`config.mk`:
```
export PLATFORM = asap7
export DESIGN_NAME = alu_op_sequencer_flat
export DESIGN_NICKNAME = d
export VERILOG_FILES = /design/src/rtl/alu_seq_pkg.sv /design/src/rtl/alu_op_sequencer_if.sv /design/src/rtl/alu_ctrl_decode.sv /design/src/rtl/alu_op_sequencer.sv /design/src/flat_wrapper.sv
export SDC_FILE = /design/constraint.sdc
export NUM_CORES = 1
export LEC_CHECK = 0
export ABC_AREA = 1
export BUFFER_PORTS_ARGS = -buffer_cell BUFx2_ASAP7_75t_R
export CAP_MARGIN = 0
export CORE_ASPECT_RATIO = 1.5
export CORE_MARGIN = 1
export CORE_UTILIZATION = 45
export CORNER = BC
export CTS_CLUSTER_DIAMETER = 15
export CTS_CLUSTER_SIZE = 10
export DETAILED_ROUTE_END_ITERATION = 6
export GPL_TIMING_DRIVEN = 0
export HOLD_SLACK_MARGIN = 10.0
export PLACE_DENSITY = 0.77
export SYNTH_ARGS = -nofsm -noshare
export SYNTH_HDL_FRONTEND = slang
export SYNTH_HIERARCHICAL = 1
export SYNTH_MINIMUM_KEEP_SIZE = 0
export SYNTH_SLANG_ARGS = --single-unit
```
`constraint.sdc`:
```
# times in ps, capacitances in fF
create_clock -name clk -period 630 [get_ports clk]
set_clock_uncertainty 15 [all_clocks]
set_input_delay 0 -clock clk [delete_from_list [all_inputs] [get_ports clk]]
set_output_delay 0 -clock clk [all_outputs]
set_load 3 [all_outputs]
```
`src/rtl/alu_seq_pkg.sv`:
```
// alu_seq_pkg: shared definitions for the ALU op sequencer.
//   - opcode values (4-bit)
//   - 6-bit {zx,nx,zy,ny,f,no} control encodings
//   - FSM state type
//   - CTRL_QUIET: control word driven whenever the ALU is not in use
package alu_seq_pkg;

   localparam logic [3:0] OP_ZERO = 4'd0;
   localparam logic [3:0] OP_ONE  = 4'd1;
   localparam logic [3:0] OP_NEG1 = 4'd2;
   localparam logic [3:0] OP_X    = 4'd3;
   localparam logic [3:0] OP_Y    = 4'd4;
   localparam logic [3:0] OP_NOTX = 4'd5;
   localparam logic [3:0] OP_NEGX = 4'd6;
   localparam logic [3:0] OP_INCX = 4'd7;
   localparam logic [3:0] OP_DECX = 4'd8;
   localparam logic [3:0] OP_ADD  = 4'd9;
   localparam logic [3:0] OP_SUB  = 4'd10;
   localparam logic [3:0] OP_AND  = 4'd11;
   localparam logic [3:0] OP_OR   = 4'd12;
   localparam logic [3:0] OP_MUL  = 4'd13;

   localparam logic [5:0] CTRL_ZERO  = 6'b101010;
   localparam logic [5:0] CTRL_ONE   = 6'b111111;
   localparam logic [5:0] CTRL_NEG1  = 6'b111010;
   localparam logic [5:0] CTRL_X     = 6'b001100;
   localparam logic [5:0] CTRL_Y     = 6'b110000;
   localparam logic [5:0] CTRL_NOTX  = 6'b001101;
   localparam logic [5:0] CTRL_NEGX  = 6'b001111;
   localparam logic [5:0] CTRL_INCX  = 6'b011111;
   localparam logic [5:0] CTRL_DECX  = 6'b001110;
   localparam logic [5:0] CTRL_ADD   = 6'b000010;
   localparam logic [5:0] CTRL_SUB   = 6'b010011;
   localparam logic [5:0] CTRL_AND   = 6'b000000;
   localparam logic [5:0] CTRL_OR    = 6'b010101;
   localparam logic [5:0] CTRL_QUIET = 6'b101010;

   typedef enum logic [1:0] {
      ST_IDLE = 2'd0,
      ST_EXEC = 2'd1,
      ST_MUL  = 2'd2,
      ST_RESP = 2'd3
   } seq_state_t;

endpackage

```
`src/rtl/alu_op_sequencer_if.sv`:
```
// alu_op_sequencer_if: command and response channels of the ALU op sequencer.
//   cmd_valid/cmd_ready/cmd_op/cmd_a/cmd_b : command channel (decoder -> sequencer)
//   rsp_valid/rsp_ready/rsp_data/rsp_zr/rsp_ng/rsp_err : response channel
//   modport master : decoder side; modport slave : sequencer side
interface alu_op_sequencer_if #(
   parameter int WIDTH = 8,
   parameter int OPW   = 4
);
   logic             cmd_valid;
   logic             cmd_ready;
   logic [OPW-1:0]   cmd_op;
   logic [WIDTH-1:0] cmd_a;
   logic [WIDTH-1:0] cmd_b;
   logic             rsp_valid;
   logic             rsp_ready;
   logic [WIDTH-1:0] rsp_data;
   logic             rsp_zr;
   logic             rsp_ng;
   logic             rsp_err;

   modport master (
      output cmd_valid, cmd_op, cmd_a, cmd_b, rsp_ready,
      input  cmd_ready, rsp_valid, rsp_data, rsp_zr, rsp_ng, rsp_err
   );

   modport slave (
      input  cmd_valid, cmd_op, cmd_a, cmd_b, rsp_ready,
      output cmd_ready, rsp_valid, rsp_data, rsp_zr, rsp_ng, rsp_err
   );
endinterface

```
`src/rtl/alu_ctrl_decode.sv`:
```
// alu_ctrl_decode: combinational opcode -> ALU control decode.
//   op    in  OPW  opcode
//   ctrl  out 6    {zx,nx,zy,ny,f,no}; MUL maps to ADD, illegal maps to quiet
//   legal out 1    opcode 0..13
module alu_ctrl_decode
   import alu_seq_pkg::*;
#(
   parameter int OPW = 4
) (
   input  logic [OPW-1:0] op,
   output logic [5:0]     ctrl,
   output logic           legal
);

   always_comb begin
      ctrl  = CTRL_QUIET;
      legal = 1'b1;
      case (op)
         OPW'(OP_ZERO): ctrl = CTRL_ZERO;
         OPW'(OP_ONE):  ctrl = CTRL_ONE;
         OPW'(OP_NEG1): ctrl = CTRL_NEG1;
         OPW'(OP_X):    ctrl = CTRL_X;
         OPW'(OP_Y):    ctrl = CTRL_Y;
         OPW'(OP_NOTX): ctrl = CTRL_NOTX;
         OPW'(OP_NEGX): ctrl = CTRL_NEGX;
         OPW'(OP_INCX): ctrl = CTRL_INCX;
         OPW'(OP_DECX): ctrl = CTRL_DECX;
         OPW'(OP_ADD):  ctrl = CTRL_ADD;
         OPW'(OP_SUB):  ctrl = CTRL_SUB;
         OPW'(OP_AND):  ctrl = CTRL_AND;
         OPW'(OP_OR):   ctrl = CTRL_OR;
         OPW'(OP_MUL):  ctrl = CTRL_ADD;
         default: begin
            ctrl  = CTRL_QUIET;
            legal = 1'b0;
         end
      endcase
   end

endmodule

```
`src/rtl/alu_op_sequencer.sv`:
```
// alu_op_sequencer: command-driven sequencer for the 8-bit zx/nx/zy/ny/f/no ALU.
//   clk, rst_n       : clock, asynchronous active-low reset
//   bus (slave)      : cmd_* command channel in, rsp_* registered response channel out
//   alu_x/alu_y      : operands to the external ALU
//   alu_ctrl         : {zx,nx,zy,ny,f,no} to the external ALU
//   alu_o/zr/ng      : combinational ALU result and flags
// Single-pass ops take one EXEC cycle; MUL is shift-add through the ALU.
// Build option: `define MUL_EARLY_EXIT_EN to end MUL once the multiplier is exhausted.
module alu_op_sequencer
   import alu_seq_pkg::*;
#(
   parameter int WIDTH = 8,
   parameter int OPW   = 4
) (
   input  logic               clk,
   input  logic               rst_n,
   alu_op_sequencer_if.slave  bus,
   output logic [WIDTH-1:0]   alu_x,
   output logic [WIDTH-1:0]   alu_y,
   output logic [5:0]         alu_ctrl,
   input  logic [WIDTH-1:0]   alu_o,
   input  logic               alu_zr,
   input  logic               alu_ng
);

   localparam int CNT_W = $clog2(WIDTH) + 1;

   seq_state_t       state_q, state_d;
   logic [OPW-1:0]   op_q;
   logic [WIDTH-1:0] m_q, n_q, acc_q;
   logic [CNT_W-1:0] cnt_q;
   logic             rsp_valid_q, rsp_zr_q, rsp_ng_q, rsp_err_q;
   logic [WIDTH-1:0] rsp_data_q;

   logic             cmd_ready_w, accept;
   logic [OPW-1:0]   dec_op;
   logic [5:0]       dec_ctrl;
   logic             dec_legal;
   logic [WIDTH-1:0] n_shift, acc_next;
   logic             mul_last;

   // One decoder serves both the incoming opcode (legality at accept) and the latched one.
   assign dec_op = (state_q == ST_IDLE) ? bus.cmd_op : op_q;

   alu_ctrl_decode #(.OPW(OPW)) u_dec (
      .op    (dec_op),
      .ctrl  (dec_ctrl),
      .legal (dec_legal)
   );

   assign cmd_ready_w   = (state_q == ST_IDLE);
   assign accept        = bus.cmd_valid && cmd_ready_w;
   assign bus.cmd_ready = cmd_ready_w;
   assign bus.rsp_valid = rsp_valid_q;
   assign bus.rsp_data  = rsp_data_q;
   assign bus.rsp_zr    = rsp_zr_q;
   assign bus.rsp_ng    = rsp_ng_q;
   assign bus.rsp_err   = rsp_err_q;

   always_ff @(posedge clk or negedge rst_n) begin
      if (!rst_n) state_q <= ST_IDLE;
      else        state_q <= state_d;
   end

   always_comb begin
      state_d  = state_q;
      alu_x    = '0;
      alu_y    = '0;
      alu_ctrl = CTRL_QUIET;
      mul_last = 1'b0;
      n_shift  = n_q >> 1;
      acc_next = n_q[0] ? alu_o : acc_q;
      case (state_q)
         ST_IDLE: begin
            if (accept) begin
               if (!dec_legal)                      state_d = ST_RESP;
               else if (bus.cmd_op == OPW'(OP_MUL)) state_d = ST_MUL;
               else                                 state_d = ST_EXEC;
            end
         end
         ST_EXEC: begin
            alu_x    = m_q;
            alu_y    = n_q;
            alu_ctrl = dec_ctrl;
            state_d  = ST_RESP;
         end
         ST_MUL: begin
            alu_x    = acc_q;
            alu_y    = m_q;
            alu_ctrl = CTRL_ADD;
`ifdef MUL_EARLY_EXIT_EN
            // The count bound is redundant (n empties after WIDTH shifts) but keeps cnt meaningful.
            mul_last = (n_shift == '0) || (cnt_q == CNT_W'(WIDTH - 1));
`else
            mul_last = (cnt_q == CNT_W'(WIDTH - 1));
`endif
            if (mul_last) state_d = ST_RESP;
         end
         ST_RESP: begin
            if (bus.rsp_ready) state_d = ST_IDLE;
         end
         default: state_d = ST_IDLE;
      endcase
   end

   always_ff @(posedge clk or negedge rst_n) begin
      if (!rst_n) begin
         op_q        <= '0;
         m_q         <= '0;
         n_q         <= '0;
         acc_q       <= '0;
         cnt_q       <= '0;
         rsp_valid_q <= 1'b0;
         rsp_data_q  <= '0;
         rsp_zr_q    <= 1'b0;
         rsp_ng_q    <= 1'b0;
         rsp_err_q   <= 1'b0;
      end else begin
         case (state_q)
            ST_IDLE: begin
               if (accept) begin
                  op_q  <= bus.cmd_op;
                  m_q   <= bus.cmd_a;
                  n_q   <= bus.cmd_b;
                  acc_q <= '0;
                  cnt_q <= '0;
                  if (!dec_legal) begin
                     rsp_valid_q <= 1'b1;
                     rsp_data_q  <= '0;
                     rsp_zr_q    <= 1'b1;
                     rsp_ng_q    <= 1'b0;
                     rsp_err_q   <= 1'b1;
                  end
               end
            end
            ST_EXEC: begin
               rsp_valid_q <= 1'b1;
               rsp_data_q  <= alu_o;
               rsp_zr_q    <= alu_zr;
               rsp_ng_q    <= alu_ng;
               rsp_err_q   <= 1'b0;
            end
            ST_MUL: begin
               acc_q <= acc_next;
               m_q   <= m_q << 1;
               n_q   <= n_shift;
               cnt_q <= cnt_q + CNT_W'(1);
               // Flags come from the final accumulator, not the ALU, since the last add may be skipped.
               if (mul_last) begin
                  rsp_valid_q <= 1'b1;
                  rsp_data_q  <= acc_next;
                  rsp_zr_q    <= ~|acc_next;
                  rsp_ng_q    <= acc_next[WIDTH-1];
                  rsp_err_q   <= 1'b0;
               end
            end
            ST_RESP: begin
               if (bus.rsp_ready) rsp_valid_q <= 1'b0;
            end
            default: ;
         endcase
      end
   end

endmodule

```
`src/flat_wrapper.sv`:
```
// flat-port wrapper written by rule: the top's interface ports become plain ports
module alu_op_sequencer_flat import alu_seq_pkg::*;
#(
   parameter int WIDTH = 8,
   parameter int OPW   = 4
)
  (clk, rst_n, alu_x, alu_y, alu_ctrl, alu_o, alu_zr, alu_ng, bus_cmd_valid, bus_cmd_op, bus_cmd_a, bus_cmd_b, bus_rsp_ready, bus_cmd_ready, bus_rsp_valid, bus_rsp_data, bus_rsp_zr, bus_rsp_ng, bus_rsp_err);
  alu_op_sequencer_if #(.WIDTH(WIDTH), .OPW(OPW)) bus_i ();
  input  logic clk;
  input  logic rst_n;
  output logic [WIDTH-1:0] alu_x;
  output logic [WIDTH-1:0] alu_y;
  output logic [5:0] alu_ctrl;
  input  logic [WIDTH-1:0] alu_o;
  input  logic alu_zr;
  input  logic alu_ng;
  input wire logic [$bits(bus_i.cmd_valid)-1:0] bus_cmd_valid;
  input wire logic [$bits(bus_i.cmd_op)-1:0] bus_cmd_op;
  input wire logic [$bits(bus_i.cmd_a)-1:0] bus_cmd_a;
  input wire logic [$bits(bus_i.cmd_b)-1:0] bus_cmd_b;
  input wire logic [$bits(bus_i.rsp_ready)-1:0] bus_rsp_ready;
  output wire logic [$bits(bus_i.cmd_ready)-1:0] bus_cmd_ready;
  output wire logic [$bits(bus_i.rsp_valid)-1:0] bus_rsp_valid;
  output wire logic [$bits(bus_i.rsp_data)-1:0] bus_rsp_data;
  output wire logic [$bits(bus_i.rsp_zr)-1:0] bus_rsp_zr;
  output wire logic [$bits(bus_i.rsp_ng)-1:0] bus_rsp_ng;
  output wire logic [$bits(bus_i.rsp_err)-1:0] bus_rsp_err;
  assign bus_i.cmd_valid = bus_cmd_valid;
  assign bus_i.cmd_op = bus_cmd_op;
  assign bus_i.cmd_a = bus_cmd_a;
  assign bus_i.cmd_b = bus_cmd_b;
  assign bus_i.rsp_ready = bus_rsp_ready;
  assign bus_cmd_ready = bus_i.cmd_ready;
  assign bus_rsp_valid = bus_i.rsp_valid;
  assign bus_rsp_data = bus_i.rsp_data;
  assign bus_rsp_zr = bus_i.rsp_zr;
  assign bus_rsp_ng = bus_i.rsp_ng;
  assign bus_rsp_err = bus_i.rsp_err;
  alu_op_sequencer #(.WIDTH(WIDTH), .OPW(OPW)) u_core (.clk(clk), .rst_n(rst_n), .bus(bus_i), .alu_x(alu_x), .alu_y(alu_y), .alu_ctrl(alu_ctrl), .alu_o(alu_o), .alu_zr(alu_zr), .alu_ng(alu_ng));
endmodule
```
* After elaboration in Yosys (flattened, before gate mapping)
Index checks and enable logic that the tools add are counted.
** Operators by class
- Add/subtract/negate cells :: 1
- $mul :: 0
- Div/mod/pow operators :: 0
- $lt $le $gt $ge :: 0
- Equal/unequal tests :: 23
- Shifts and indexed selects :: 0
- Mux-type cells :: 39
- Bitwise logic cells :: 0
- Reductions and logical operators :: 14
** Operators with widths (number)
- $pmux 8 s2 :: 5
- $pmux 6 s12 :: 1
- $mux 8 :: 7
- $eq 4x4->1 const B :: 7
- $pmux 8 s3 :: 1
- $eq 4x3->1 const B :: 5
- $reduce_or 14->1 :: 1
- $pmux 6 s2 :: 1
- $mux 1 :: 11
- $mux 2 :: 5
- $pmux 1 s3 :: 3
- $eq 4x2->1 const B :: 2
- $mux 4 :: 2
- $pmux 2 s4 :: 1
- $pmux 4 s2 :: 1
- $reduce_and 4->1 :: 2
- $reduce_or 8->1 :: 1
- $ne 2x2->1 const B :: 3
- $add 4x1->4 const B :: 1
- $eq 2x2->1 const B :: 2
- $eq 4x1->1 const B :: 1
- $logic_not 4->1 :: 1
- $ne 2x1->1 const B :: 2
- $pmux 1 s4 :: 1
- 9 further kinds :: 10
** Word-level totals
- Bits in registers :: 46
- Bits in latches :: 0
- Bits in writable memories :: 0
- Bits in read-only memories :: 0
- Input bits :: 34
- Word-level logic and storage cells :: 88
- Memories :: 0

* Longest topological paths before layout
Gate-level depths: netlist (run 1).
- Word-level depth :: 8
- Gate-level depth with buffers :: 14
- Gate-level depth less buffers :: 10

* Cells and area by module
The synthesis (run 1) kept the hierarchy.
** Modules (own cells, without submodules)
- alu_op_sequencer :: instances 1, cells each 317, area each 41.480 sq um, sequential area each 17.438 sq um
- alu_ctrl_decode :: instances 1, cells each 34, area each 3.951 sq um, sequential area each 0.000 sq um

* Least setup slack after synthesis (run 1)
Ideal clock, no wire load.
- Kind :: register -> register
- From :: register u_core.state_q[1]
- To :: register u_core.rsp_data_q[0] (netlist: u_core/bus.rsp_data[0])
- Arrival :: 268.3 ps
- Required time :: 599.7 ps
- Slack :: 331.4 ps
- Cell stages (with the launch flop) :: 14
- Path buffers :: 3
- Clock period less this slack :: 298.6 ps
- Cells stage by stage :: DFFASRHQNx1 BUFx6f NAND2x1 BUFx3 NOR2x1 AO21x1 AND3x1 INVx1 AND3x1 NOR2x1 NAND2x1 BUFx6f NAND2x1 OAI21x1
** Between the ends
- Cells in the longest elaborated chain, start to end :: 7
- Elaborated cells on any way between the ends :: 28
** Ends and longest elaborated chain
- from (decl) :: line alu_op_sequencer.sv:28 : seq_state_t state_q, state_d;
- from (signal assigned) :: line alu_op_sequencer.sv:62 : else state_q <= state_d;
- $logic_not 2->1 * :: line alu_op_sequencer.sv:43 : assign dec_op = (state_q == ST_IDLE) ? bus.cmd_op : op_q;
- $mux 4 * :: line alu_op_sequencer.sv:43
- via u_core.dec_op[2] :: line alu_op_sequencer.sv:36 : logic [OPW-1:0] dec_op;
- $eq 4x4->1, or another cell as far along :: line alu_ctrl_decode.sv:18 : case (op)
- $reduce_or 14->1 (no source line) *
- $mux 1 * :: line alu_ctrl_decode.sv:18
- via u_core.dec_legal :: line alu_op_sequencer.sv:38 : logic dec_legal;
- $ne 2x2->1 (no source line) *
- $reduce_and 4->1 (no source line) *
- to (signal assigned) :: line alu_op_sequencer.sv:138 : rsp_data_q <= alu_o;
- to (signal assigned) :: line alu_op_sequencer.sv:151 : rsp_data_q <= acc_next;
- to (decl) :: line alu_op_sequencer.sv:33 : logic [WIDTH-1:0] rsp_data_q;
Mark *: on every way through the listed nets, which the timed path passes. The rest lies on a longest branch.
A chain may end at the register's enable or synchronous reset.

* Final worst setup path (run 1)
- From :: register u_core.state_q[1]
- To :: register u_core.rsp_data_q[2] (netlist: u_core/bus.rsp_data[2])
Same word-level chain as after synthesis.

==> out/qor.csv, run 1 <==
stage;metric;value;unit
floorplan;die_span_in_y;14.31;um
sta;timing.setup.tns;0;ps
floorplan;initial_standard_cell_utilization_of_the_core;45.86;%
setup_path;worst_setup_path_start_kind;register;
layout;insertedDiodeCount;0;
global_routing;grt_start_max_net_pins;47;
clock_tree;cts_tree;built;
floorplan;die_width;10.20;um
min_path;holdPathEnd;u_core/acc_q[2];
yosys;syn_inst;351;
sta;hold-worst-slack;9.749;ps
floorplan;io-pin-count;69;
min_path;whs_path_depth;7;
min_path;path_class_of_the_lowest_slack_min_delay_path;in2reg;
min_path;hold_path_start;alu_o[2];
yosys;synthDominantCellAreaShare;38.38;%
layout;layout-drive-gt1-share;46.26;%
yosys;yosys.cell_types.count;30;
floorplan;design.die.area;146.0;sq um
setup_path;cp_slowest_cell;DFFASRHQNx1_ASAP7_75t_R;
yosys;netlist_top_cells_count;INVx1_ASAP7_75t_R, AO21x1_ASAP7_75t_R, DFFASRHQNx1_ASAP7_75t_R, NAND2x1_ASAP7_75t_R, OAI21x1_ASAP7_75t_R;
routing;total_length_of_routed_m4_wires;93;um
routing;route.detailed.drc;0;
yosys;synth_async_sr_flop_share;100.0;%
setup_path;rr_startpoint;u_core/state_q[1];
setup_path;r2r.worst_path.cells;14;
sta;worst_slew_pin_tran;164.1;ps
pwr;powerDensity;15000;mW/mm^2
yosys;postSynthRegisterBits;46;
floorplan;core_region_area;99.07;sq um
setup_path;r2r_slack;290;ps
yosys;netlist.top_cell.by_area;DFFASRHQNx1_ASAP7_75t_R;
clock_tree;ctsHtreeMaxLevel;2;
pwr;p_leak;0.03361;uW
pwr;vdd.ir_drop.worst;3.866;mV
routing;drt_wl_total;1.115;mm
yosys;synth_area;45.43;sq um
layout;layout_utilization;67.89;%
setup_path;timing.critical_path.required;646;ps
global_routing;first_global_vias;4006;
setup_path;cp_data_arrival_time;356;ps
place;finalWeightedCongestion;0.5645;
setup_path;worst_path_largest_cell_delay;44;ps
sta;finalCriticalPeriod;339.7;ps
sta;max_slew_violation_total_from_the_final_report;0;
layout;nNetsFinal;663;
clock_tree;root_buffer_master;BUFx4_ASAP7_75t_R;
routing;m3_wirelength;614;um
routing;route.detailed.vias_per_inst;5.750;
sta;setup_repair_after_global_routing_missed_its_margin;no;
routing;route.detailed.wl_per_inst;1.551;um
place;placement.cell_area;54.98;sq um
global_routing;gr-total-overflow;0;
sta;max_clock_freq;2.944;GHz
routing;routed.top_layer;M5;
yosys;top_cells_by_area_in_the_synthesized_netlist;DFFASRHQNx1_ASAP7_75t_R, AO21x1_ASAP7_75t_R, OAI21x1_ASAP7_75t_R, NAND2x1_ASAP7_75t_R, INVx1_ASAP7_75t_R;
routing;vias;4134;
routing;route.antenna.remaining_nets;0;
place;buffers_added_on_ports;68;
yosys;yosysSeqAreaShare;38.38;%
routing;first_pass_iters;4;
global_routing;grt_first_pass_wirelength;1.778;mm
routing;drt-initial-drc-count;74;
place;dp_hpwl;782.2;um
yosys;syn_avg_cell_area;0.1294;sq um
clock_tree;clkLatencyLatePin;44;ps
clock_tree;cts_buffer_depth;2;
sta;final_hold_viol_count;0;
yosys;yosysWarningCount;34;
pwr;report.power.total;1009;uW
setup_path;critical_path.reg2reg.endpoint;u_core/bus.rsp_data[2];
clock_tree;cts_num_sinks;46;
setup_path;critical_path.cell_chain;BUFx6f -> NAND2x1 -> BUFx3 -> NOR2x1 -> AO21x1 -> AND3x1 -> INVx1 -> AND3x1 -> NOR2x1 -> NAND2x1 -> BUFx6f -> NAND2x1 -> OAI21x1 -> BUFx2;
layout;final_design_instance_area_without_fill;67.26;sq um
setup_path;worst-path-max-fanout;10;
status;outcome;complete, no violations;
layout;area_growth;48.04;%
global_routing;grt_use_total;9.400;%
layout;ff_latch_area;17.44;sq um
yosys;yosysMostFrequentCell;INVx1_ASAP7_75t_R;
job;cap_viol_max_count;0;
routing;detail_route.wirelength.m2;362;um
yosys;synth_top_flop_cell;DFFASRHQNx1_ASAP7_75t_R;
layout;multi_input_gate_area;23.27;sq um
layout;filler_cell_count;521;
sta;timing.final.crit_share;53.91;%
setup_path;setup.worst_path.end_class;register;
floorplan;row_count;45;
sta;finalSetupViolCount;0;
clock_tree;cts.reportedPaths.clkPinSlew;20;ps
setup_path;worst-setup-path-type;reg2reg;
setup_path;crit_path_frequent_cell;NAND2x1_ASAP7_75t_R;
clock_tree;post_cts_resize_count;0;
sta;timing.slew.headroom;48.73;%
clock_tree;cts_buffers;5;
[power breakdown]
| part | leakage (uW) | internal (uW) | switching, uW |
|---|---|---|---|
| clock | 0.000582 | 27.1 | 35.4 |
| sequential | 0.00511 | 169 | 24.0 |
| combinational | 0.0279 | 330 | 423 |
[area by class of cell]
cell class	instances	share of cell area (%)
Inverter	62	4.227
Tap cell	90	3.902
Timing Repair Buffer	226	24.50
Clock inverter	1	0.1084
Clock buffer	6	1.019
Multi-Input combinational cell	222	34.60
Sequential cell	46	25.93
Tie cell	46	2.992
Buffer	20	2.731
[per-layer routing]
layer / GRT usage [%] / up-vias
M7: 0 / -
M6: 0 / 0
M5: 3.200 / 0
M4: 2.384 / 53
M3: 20.96 / 237
M2: 18.81 / 2198
M1: - / 1646
[cell families (layout without fill, tap and decap cells)]
group	Yosys count	in the layout	synth area share [%]
buffers and inverters	82	315	10.30
other	1	46	0.09628
AOI/OAI and AO/OA	114	114	27.98
DFF	46	46	38.38
and+or+nand+nor	106	106	22.53
xor gates and xnor gates	2	2	0.7060
[worst max-delay path: cells and delay by family, from the launching register on]
kind	cells	cell delay, ps
compound gates	2	40
buf+inv	5	95
flops	1	44
simple gates	7	125
[placed cells by master, fill, tap and decap left out, types with 4 or more instances in the layout]
cell	Yosys	layout
AOI22x1_ASAP7_75t_R	6	6
AND2x2_ASAP7_75t_R	11	11
INVx3_ASAP7_75t_R	3	4
INVx1_ASAP7_75t_R	56	56
BUFx6f_ASAP7_75t_R	4	4
NOR2x1_ASAP7_75t_R	27	27
BUFx2_ASAP7_75t_R	12	238
OAI21x1_ASAP7_75t_R	28	28
TIEHIx1_ASAP7_75t_R	1	46
BUFx4_ASAP7_75t_R	0	5
NOR2x2_ASAP7_75t_R	6	6
AOI211x1_ASAP7_75t_R	7	7
AO32x1_ASAP7_75t_R	7	7
AO22x1_ASAP7_75t_R	9	9
AOI21x1_ASAP7_75t_R	5	5
NAND2x2_ASAP7_75t_R	7	7
DFFASRHQNx1_ASAP7_75t_R	46	46
NAND2x1_ASAP7_75t_R	37	37
AO21x1_ASAP7_75t_R	46	46
AND3x1_ASAP7_75t_R	13	13
[state kept, by name, summed over array words and instances, names as in the netlist]
signal / cells
u_core/state_q: 2
u_core/cnt_q: 4
u_core/bus.rsp_err: 1
u_core/bus.rsp_data: 8
u_core/m_q: 8
u_core/n_q: 8
u_core/bus.rsp_ng: 1
u_core/acc_q: 8
u_core/op_q: 4
u_core/bus.rsp_zr: 1
u_core/bus.rsp_valid: 1
[per-stage QoR]
| stage | setup WS (ps) | instances |
|---|---|---|
| final | 290.3 | 719 |
| after global routing | 282.5 | 719 |
| after CTS | 293.9 | 677 |
| after global placement | 314.4 | 554 |
| after floorplan | 331.4 | 396 |
| after detailed placement | 311.5 | 554 |
[worst max-delay path by stage]
stage / start / to / slack, ps / cells past startpoint
after floorplan: u_core/state_q[1] / u_core/bus.rsp_data[0] / 331 / 13
after global placement: u_core/state_q[1] / u_core/bus.rsp_data[2] / 314 / 13
after detailed placement: u_core/state_q[1] / u_core/bus.rsp_data[2] / 311 / 13
after CTS: u_core/state_q[1] / u_core/bus.rsp_data[2] / 294 / 14
after global routing: u_core/state_q[1] / u_core/bus.rsp_data[0] / 283 / 14
final: u_core/state_q[1] / u_core/bus.rsp_data[2] / 290 / 14
[repair_timing]
| item | in CTS | in global routing |
|---|---|---|
| hold buffers | 116 | 42 |
| hold endpoints to repair | 92 | 76 |
| endpoints found under the setup margin | 0 | 0 |
| setup buffers | 0 | 0 |
(Power assumes the default switching activity.)
==> run 2, diff against run 1 <==
Settings changed: PLACE_DENSITY 0.77 to 0.8.
Clock period 630 ps to 310 ps, I/O delays scaled along.
==> run 2 against run 1 <==
  * Critical path depth unchanged
  * Cell count up 0.42%
  * Setup slack worse by 280 ps
  * Worst hold slack better by 0.34 ps
  * Final area up 0.91%
  * Clock power up 150%
  * Count of clock-buffer cells in the layout up 1
  * Via count up 1.8%
  * Critical endpoint is now u_core/bus.rsp_data[5]
==> out/qor.csv, run 2 (synthesized netlist as in run 1, its figures left out) <==
stage;metric;value;unit;change
place;placement.cell_area;54.98;sq um;unchanged
clock_tree;cts_buffer_depth;2;;unchanged
layout;insertedDiodeCount;0;;unchanged
routing;route.detailed.vias_per_inst;5.827;;+1.3%
pwr;seq_power_share;19.0;%;-0.2 points
sta;setup_repair_after_global_routing_missed_its_margin;no;;
sta;finalSetupViolCount;0;;unchanged
setup_path;critPathLaunch;u_core/state_q[0];;
pwr;total_switching_power;986.5;uW;+100%
global_routing;gr-total-overflow;0;;unchanged
clock_tree;cts_buffers;5;;unchanged
job;cap_viol_max_count;0;;unchanged
min_path;whs_path_depth;6;;-1
routing;route.detailed.drc;0;;unchanged
clock_tree;root_buffer_master;BUFx4_ASAP7_75t_R;;
pwr;vdd.ir_drop.worst;8.093;mV;+110%
sta;timing.slew.headroom;53.42;%;+4.7 points
pwr;power.share.combinational;73.6;%;-1.0 points
setup_path;setup.worst_path.end_class;register;;
routing;first_pass_iters;4;;unchanged
setup_path;rr_startpoint;u_core/state_q[0];;
global_routing;first_global_vias;3996;;-0.25%
layout;nNetsFinal;665;;+0.30%
place;placedCellCount;554;;unchanged
sta;hold-worst-slack;10.09;ps;+0.3377 ps
floorplan;design.die.area;146.0;sq um;unchanged
pwr;pint;1088;uW;+110%
pwr;report.power.total;2074;uW;+110%
layout;final_cell_mix;BUFx2_ASAP7_75t_R, INVx1_ASAP7_75t_R, DFFASRHQNx1_ASAP7_75t_R, TIEHIx1_ASAP7_75t_R, AO21x1_ASAP7_75t_R;;
place;buffers_added_on_ports;68;;unchanged
routing;route.antenna.remaining_nets;0;;unchanged
clock_tree;cts_tree;built;;
floorplan;row_count;45;;unchanged
routing;drt_wl_total;1.141;mm;+2.3%
sta;timing.final.crit_share;96.61;%;+43 points
pwr;swShare;47.56;%;-0.29 points
setup_path;timing.critical_path.required;326;ps;-320 ps
pwr;p_leak;0.03423;uW;+1.8%
layout;layout_utilization;68.51;%;+0.62 points
pwr;power_frac_clock;7.5;%;+1.3 points
min_path;path_class_of_the_lowest_slack_min_delay_path;in2reg;;
layout;final_design_instance_area_without_fill;67.87;sq um;+0.91%
clock_tree;cts.reportedPaths.clkPinSlew;21;ps;+2 ps
status;outcome;complete, no violations;;
floorplan;io-pin-count;69;;unchanged
sta;max_slew_violation_total_from_the_final_report;0;;unchanged
layout;area_growth;49.39;%;
clock_tree;cts_num_sinks;46;;unchanged
place;finalWeightedCongestion;0.5739;;+1.7%
place;dp_hpwl;783;um;+0.10%
global_routing;grt_first_pass_wirelength;1.799;mm;+1.2%
clock_tree;clkLatencyLatePin;45;ps;about the same
layout;most_common_library_cell_in_the_layout_ignoring_fill_and_taps;BUFx2_ASAP7_75t_R;;
floorplan;die_width;10.20;um;unchanged
setup_path;r2r.worst_path.cells;14;;unchanged
global_routing;grt_use_total;9.516;%;+0.12 points
min_path;hold_path_start;bus_cmd_valid;;
sta;finalCriticalPeriod;299.5;ps;-40.16 ps
sta;max_clock_freq;3.339;GHz;+13%
routing;route.detailed.wl_per_inst;1.580;um;+1.9%
setup_path;cp_data_arrival_time;315;ps;-40 ps
setup_path;worst-path-max-fanout;10;;unchanged
clock_tree;ctsHtreeMaxLevel;2;;unchanged
layout;post_layout_nonfiller_instances;722;;+0.42%
sta;worst_slew_pin_tran;149.0;ps;-15.02 ps
routing;vias;4207;;+1.8%
routing;drt-initial-drc-count;74;;unchanged
pwr;powerDensity;30560;mW/mm^2;+100%
floorplan;die_span_in_y;14.31;um;unchanged
floorplan;initial_standard_cell_utilization_of_the_core;45.86;%;unchanged
floorplan;core_region_area;99.07;sq um;unchanged
sta;final_hold_viol_count;0;;unchanged
setup_path;worst-setup-path-type;reg2reg;;
global_routing;grt_start_max_net_pins;47;;unchanged
layout;layout-drive-gt1-share;47.15;%;+0.89 points
setup_path;worst_setup_path_start_kind;register;;
[run 2: cell types whose count changed in the layout (fill, tap and decap cells not counted)]
cell,previous run,this run
AO21x1_ASAP7_75t_R,46,45
AO21x2_ASAP7_75t_R,0,1
BUFx3_ASAP7_75t_R,3,4
INVx1_ASAP7_75t_R,56,55
INVx2_ASAP7_75t_R,3,4
BUFx12_ASAP7_75t_R,0,1
INVx3_ASAP7_75t_R,4,3
BUFx6f_ASAP7_75t_R,4,6
INVx4_ASAP7_75t_R,0,1
AND3x1_ASAP7_75t_R,13,11
AND3x2_ASAP7_75t_R,0,2
BUFx2_ASAP7_75t_R,238,237
[run 2: final timing paths]
path	end	slack (ps)
min in group asynchronous	u_core/acc_q[3]	14
worst max register to register	u_core/bus.rsp_data[5]	10
worst min-delay path	u_core/op_q[1]	10
worst min register to register	u_core/cnt_q[1]	28
worst max-delay path	u_core/bus.rsp_data[5]	10
max in group asynchronous	u_core/bus.rsp_valid	238
[run 2: layout make-up]
type / count / area (sq um)
Buffer: 20 / 1.895
Clock buffer: 7 / 0.9185
Clock inverter: 1 / 0.08748
Fill cell: 502 / 31.20
Inverter: 62 / 2.858
Multi-Input combinational cell: 222 / 23.31
Sequential cell: 46 / 17.44
Tap cell: 90 / 2.624
Tie cell: 46 / 2.012
Timing Repair Buffer: 228 / 16.72
[run 2: per-layer routing]
layer,GRT usage (%),wire [um],vias up
M2,18.34,352,2255
M6,0,0,0
M1,-,-,1651
M5,2.532,33,0
M4,2.442,94,44
M3,22.26,660,257
M7,0,0,-
[run 2: critical path: stages, from the launching register on]
cell and delay [ps]:
DFFASRHQNx1_ASAP7_75t_R 45, BUFx6f_ASAP7_75t_R 19, NAND2x1_ASAP7_75t_R 15, BUFx6f_ASAP7_75t_R 20, NOR2x1_ASAP7_75t_R 9, AO21x1_ASAP7_75t_R 18
BUFx4f_ASAP7_75t_R 18, AND3x2_ASAP7_75t_R 19, INVx2_ASAP7_75t_R 9, AND3x2_ASAP7_75t_R 25, NOR2x1_ASAP7_75t_R 14, NAND2x1_ASAP7_75t_R 17
BUFx6f_ASAP7_75t_R 20, NAND2x1_ASAP7_75t_R 9, OAI21x1_ASAP7_75t_R 6
[run 2: power groups by stage]
| stage | combinational (uW) | clock (uW) | sequential [uW] |
|---|---|---|---|
| finish | 1530 | 155 | 393 |
| global route | 1590 | 160 | 398 |
| CTS | 1470 | 154 | 393 |
| detailed placement | 1300 | 0 | 400 |
| global placement | 1280 | 0 | 398 |
| floorplan | 1080 | 0 | 394 |
[run 2: what timing repair did]
action / CTS / global route
hold endpoints to repair: 92 / 77
pin swaps: 2 / 1
setup buffers: 1 / 2
setup endpoints to repair: 15 / 12
resized for setup: 3 / 3
hold buffers: 113 / 44
[run 2: through the flow]
| step | setup WS, ps | setup TNS (ps) |
|---|---|---|
| finish | 10.49 | 0 |
| global route | 0.7704 | 0 |
| global placement | -4.302 | -38.79 |
| floorplan | 11.42 | 0 |
| detailed placement | -7.851 | -72.45 |
| CTS | 1.079 | 0 |
==> run 3, diff against run 2 <==
Settings changed: REMOVE_ABC_BUFFERS set to 1.
==> run 3 against run 2 <==
  * Sequential share of layout area rose by 0.84 points
  * Largest power group unchanged
  * Clock power down 21%
  * Worst hold slack got worse by 0.23 ps
  * Wire length up 3.9%
  * Global-route usage rose by 0.097 points
  * Power decreased by 6.2%
  * Sequential cell count did not move
  * Utilization is 2.2 points lower
==> out/qor.csv, run 3 (synthesized netlist as in run 1, its figures left out) <==
stage;metric;value;unit;change
status;outcome;complete, no violations;;
pwr;powerDensity;29600;mW/mm^2;-3.2%
global_routing;grt_util_m2;18.81;%;+0.47 points
pwr;p_leak;0.03259;uW;-4.8%
sta;setup_repair_after_global_routing_missed_its_margin;no;;
sta;max_clock_freq;3.234;GHz;-3.1%
setup_path;timing.critical_path.required;295;ps;-31 ps
sta;max_slew_violation_total_from_the_final_report;0;;unchanged
global_routing;grt_use_total;9.614;%;+0.097 points
min_path;hold_path_start;alu_o[7];;
routing;first_pass_iters;4;;unchanged
setup_path;crit_buf_inv;4;;-1
place;dp_hpwl;707.9;um;-9.6%
routing;route.detailed.wl_per_inst;1.698;um;+7.4%
sta;timing.setup.tns;0;ps;unchanged
routing;vias;4167;;-0.95%
layout;nNetsFinal;641;;-3.6%
sta;finalCriticalPeriod;309.2;ps;+9.699 ps
sta;final_hold_viol_count;0;;unchanged
clock_tree;cts_buffer_depth;2;;unchanged
pwr;vdd.ir_drop.worst;6.502;mV;-20%
global_routing;m4_routing_resource_usage_after_global_routing;2.901;%;+0.46 points
layout;area_growth;44.64;%;
min_path;holdPathEnd;u_core/bus.rsp_data[7];;
place;preCtsSetupSlack;-127.1;ps;-119.3 ps
setup_path;crit_path_frequent_cell;INVx3_ASAP7_75t_R;;
routing;route.antenna.remaining_nets;0;;unchanged
layout;filler_cell_count;514;;+2.4%
global_routing;gr-total-overflow;0;;unchanged
floorplan;die_width;10.20;um;unchanged
setup_path;cp_data_arrival_time;294;ps;-21 ps
routing;route.detailed.drc;0;;unchanged
setup_path;critical_path.reg2reg.endpoint;u_core/bus.rsp_data[6];;
clock_tree;root_buffer_master;BUFx4_ASAP7_75t_R;;
setup_path;worst-setup-path-type;reg2out;;
place;buffers_added_on_ports;68;;unchanged
clock_tree;ctsHtreeMaxLevel;2;;unchanged
global_routing;grt_start_max_net_pins;47;;unchanged
global_routing;first_global_vias;3968;;-0.70%
sta;finalSetupViolCount;0;;unchanged
layout;final_cell_mix;BUFx2_ASAP7_75t_R, INVx1_ASAP7_75t_R, DFFASRHQNx1_ASAP7_75t_R, TIEHIx1_ASAP7_75t_R, AO21x1_ASAP7_75t_R;;
routing;drt-initial-drc-count;64;;-14%
floorplan;initial_standard_cell_utilization_of_the_core;45.86;%;unchanged
setup_path;worst_setup_path_start_kind;register;;
global_routing;top_usage_layer;M3;;
setup_path;r2r_slack;9;ps;-2 ps
clock_tree;cts_buffers;5;;unchanged
setup_path;critical_path.cell_chain;BUFx3 -> INVx3 -> NOR2x2 -> INVx3 -> OAI22x1 -> BUFx2;;
layout;multi_input_gate_area;23.72;sq um;+1.8%
min_path;whs_path_depth;7;;+1
sta;hold-worst-slack;9.853;ps;-0.2334 ps
clock_tree;clkLatencyLatePin;44;ps;about the same
clock_tree;cts_tree;built;;
layout;insertedDiodeCount;0;;unchanged
layout;most_common_library_cell_in_the_layout_ignoring_fill_and_taps;BUFx2_ASAP7_75t_R;;
setup_path;rr_startpoint;u_core/state_q[1];;
setup_path;r2r.worst_path.cells;11;;-3
setup_path;worst-path-max-fanout;34;;+24
clock_tree;cts_num_sinks;46;;unchanged
setup_path;setup.worst_path.end_class;primary output;;
sta;timing.final.crit_share;99.74;%;+3.1 points
sta;worst_slew_pin_tran;158.2;ps;+9.140 ps
setup_path;worst_path_largest_cell_delay;52;ps;+7 ps
layout;ff_latch_area;17.44;sq um;unchanged
place;finalWeightedCongestion;0.5667;;-1.3%
sta;timing.slew.headroom;50.57;%;-2.9 points
floorplan;row_count;45;;unchanged
floorplan;io-pin-count;69;;unchanged
routing;drt_wl_total;1.185;mm;+3.9%
floorplan;die_span_in_y;14.31;um;unchanged
floorplan;core_region_area;99.07;sq um;unchanged
layout;layout-drive-gt1-share;44.90;%;-2.3 points
floorplan;design.die.area;146.0;sq um;unchanged
setup_path;cp_slowest_cell;DFFASRHQNx1_ASAP7_75t_R;;
global_routing;global_route.usage.m3;21.75;%;-0.52 points
routing;route.detailed.vias_per_inst;5.970;;+2.5%
setup_path;path_delay_family;buffers and inverters;;
clock_tree;cts.reportedPaths.clkPinSlew;19;ps;-2 ps
min_path;path_class_of_the_lowest_slack_min_delay_path;in2reg;;
job;cap_viol_max_count;0;;unchanged
sta;fin_ws;0.7954;ps;-9.699 ps
global_routing;grt_first_pass_wirelength;1.802;mm;+0.17%
## run 3: cell types whose count changed in the layout (fill, tap and decap cells not counted), sizes merged
cell   previous run  this run
NAND2            44        45
BUF             255       229
OAI21            28        29
## run 3: worst max path at each step
stage | slack, ps | depth (start not counted) | end | start
after detailed placement | -127 | 10 | u_core/bus.rsp_data[2] | u_core/state_q[0]
final | 0.8 | 6 | alu_x[7] | u_core/state_q[0]
after CTS | 0.08 | 6 | u_core/cnt_q[0] | u_core/state_q[1]
after global routing | 0.3 | 6 | alu_x[7] | u_core/state_q[0]
after floorplan | -84 | 10 | u_core/bus.rsp_data[0] | u_core/state_q[0]
after global placement | -123 | 10 | u_core/bus.rsp_data[3] | u_core/state_q[0]
## run 3: worst min-delay path: cells and delay by family
family | cells | cell delay, ps
AO/OA/AOI/OAI | 2 | 21
buffers and inverters | 4 | 49
AND/OR/NAND/NOR | 1 | 10
## run 3: power breakdown
part	switching (uW)	internal [uW]	total (uW)
logic	824	581	1410
clock network	73.5	48.8	122
registers	74.0	344	418
## run 3: what timing repair did
action	CTS	global route
endpoints found under the setup margin	31	21
hold endpoints to repair	88	88
setup buffers	6	0
gates cloned	1	1
resized for setup	3	3
pin swaps	2	2
hold buffers	112	36
## run 3: layout make-up
type	instances	area share, %
inverter	62	4.349
tap	90	3.994
timing repair buffer	222	24.85
tie	46	3.062
clock buffer	7	0.9984
clock inverter	1	0.1109
multi-input combinational	224	36.10
sequential	46	26.54
## run 3: through the flow
step / cell area, sq um / std cells / total power, uW / utilization, %
global placement: 53.14 / 534 / 1603 / 53.64
global route: 65.71 / 698 / 2010 / 66.33
detailed placement: 53.14 / 534 / 1619 / 53.64
finish: 65.71 / 698 / 1945 / 66.33
CTS: 62.88 / 661 / 1897 / 63.47
floorplan: 45.56 / 376 / 1404 / -
## run 3: layer usage
| layer | part of all wire, % | vias to the layer above | wire (um) |
|---|---|---|---|
| M1 | - | 1606 | - |
| M2 | 30 | 2254 | 361 |
| M3 | 56 | 268 | 666 |
| M4 | 10 | 39 | 122 |
| M5 | 3.0 | 0 | 35 |
| M6 | 0 | 0 | 0 |
| M7 | 0 | - | 0 |
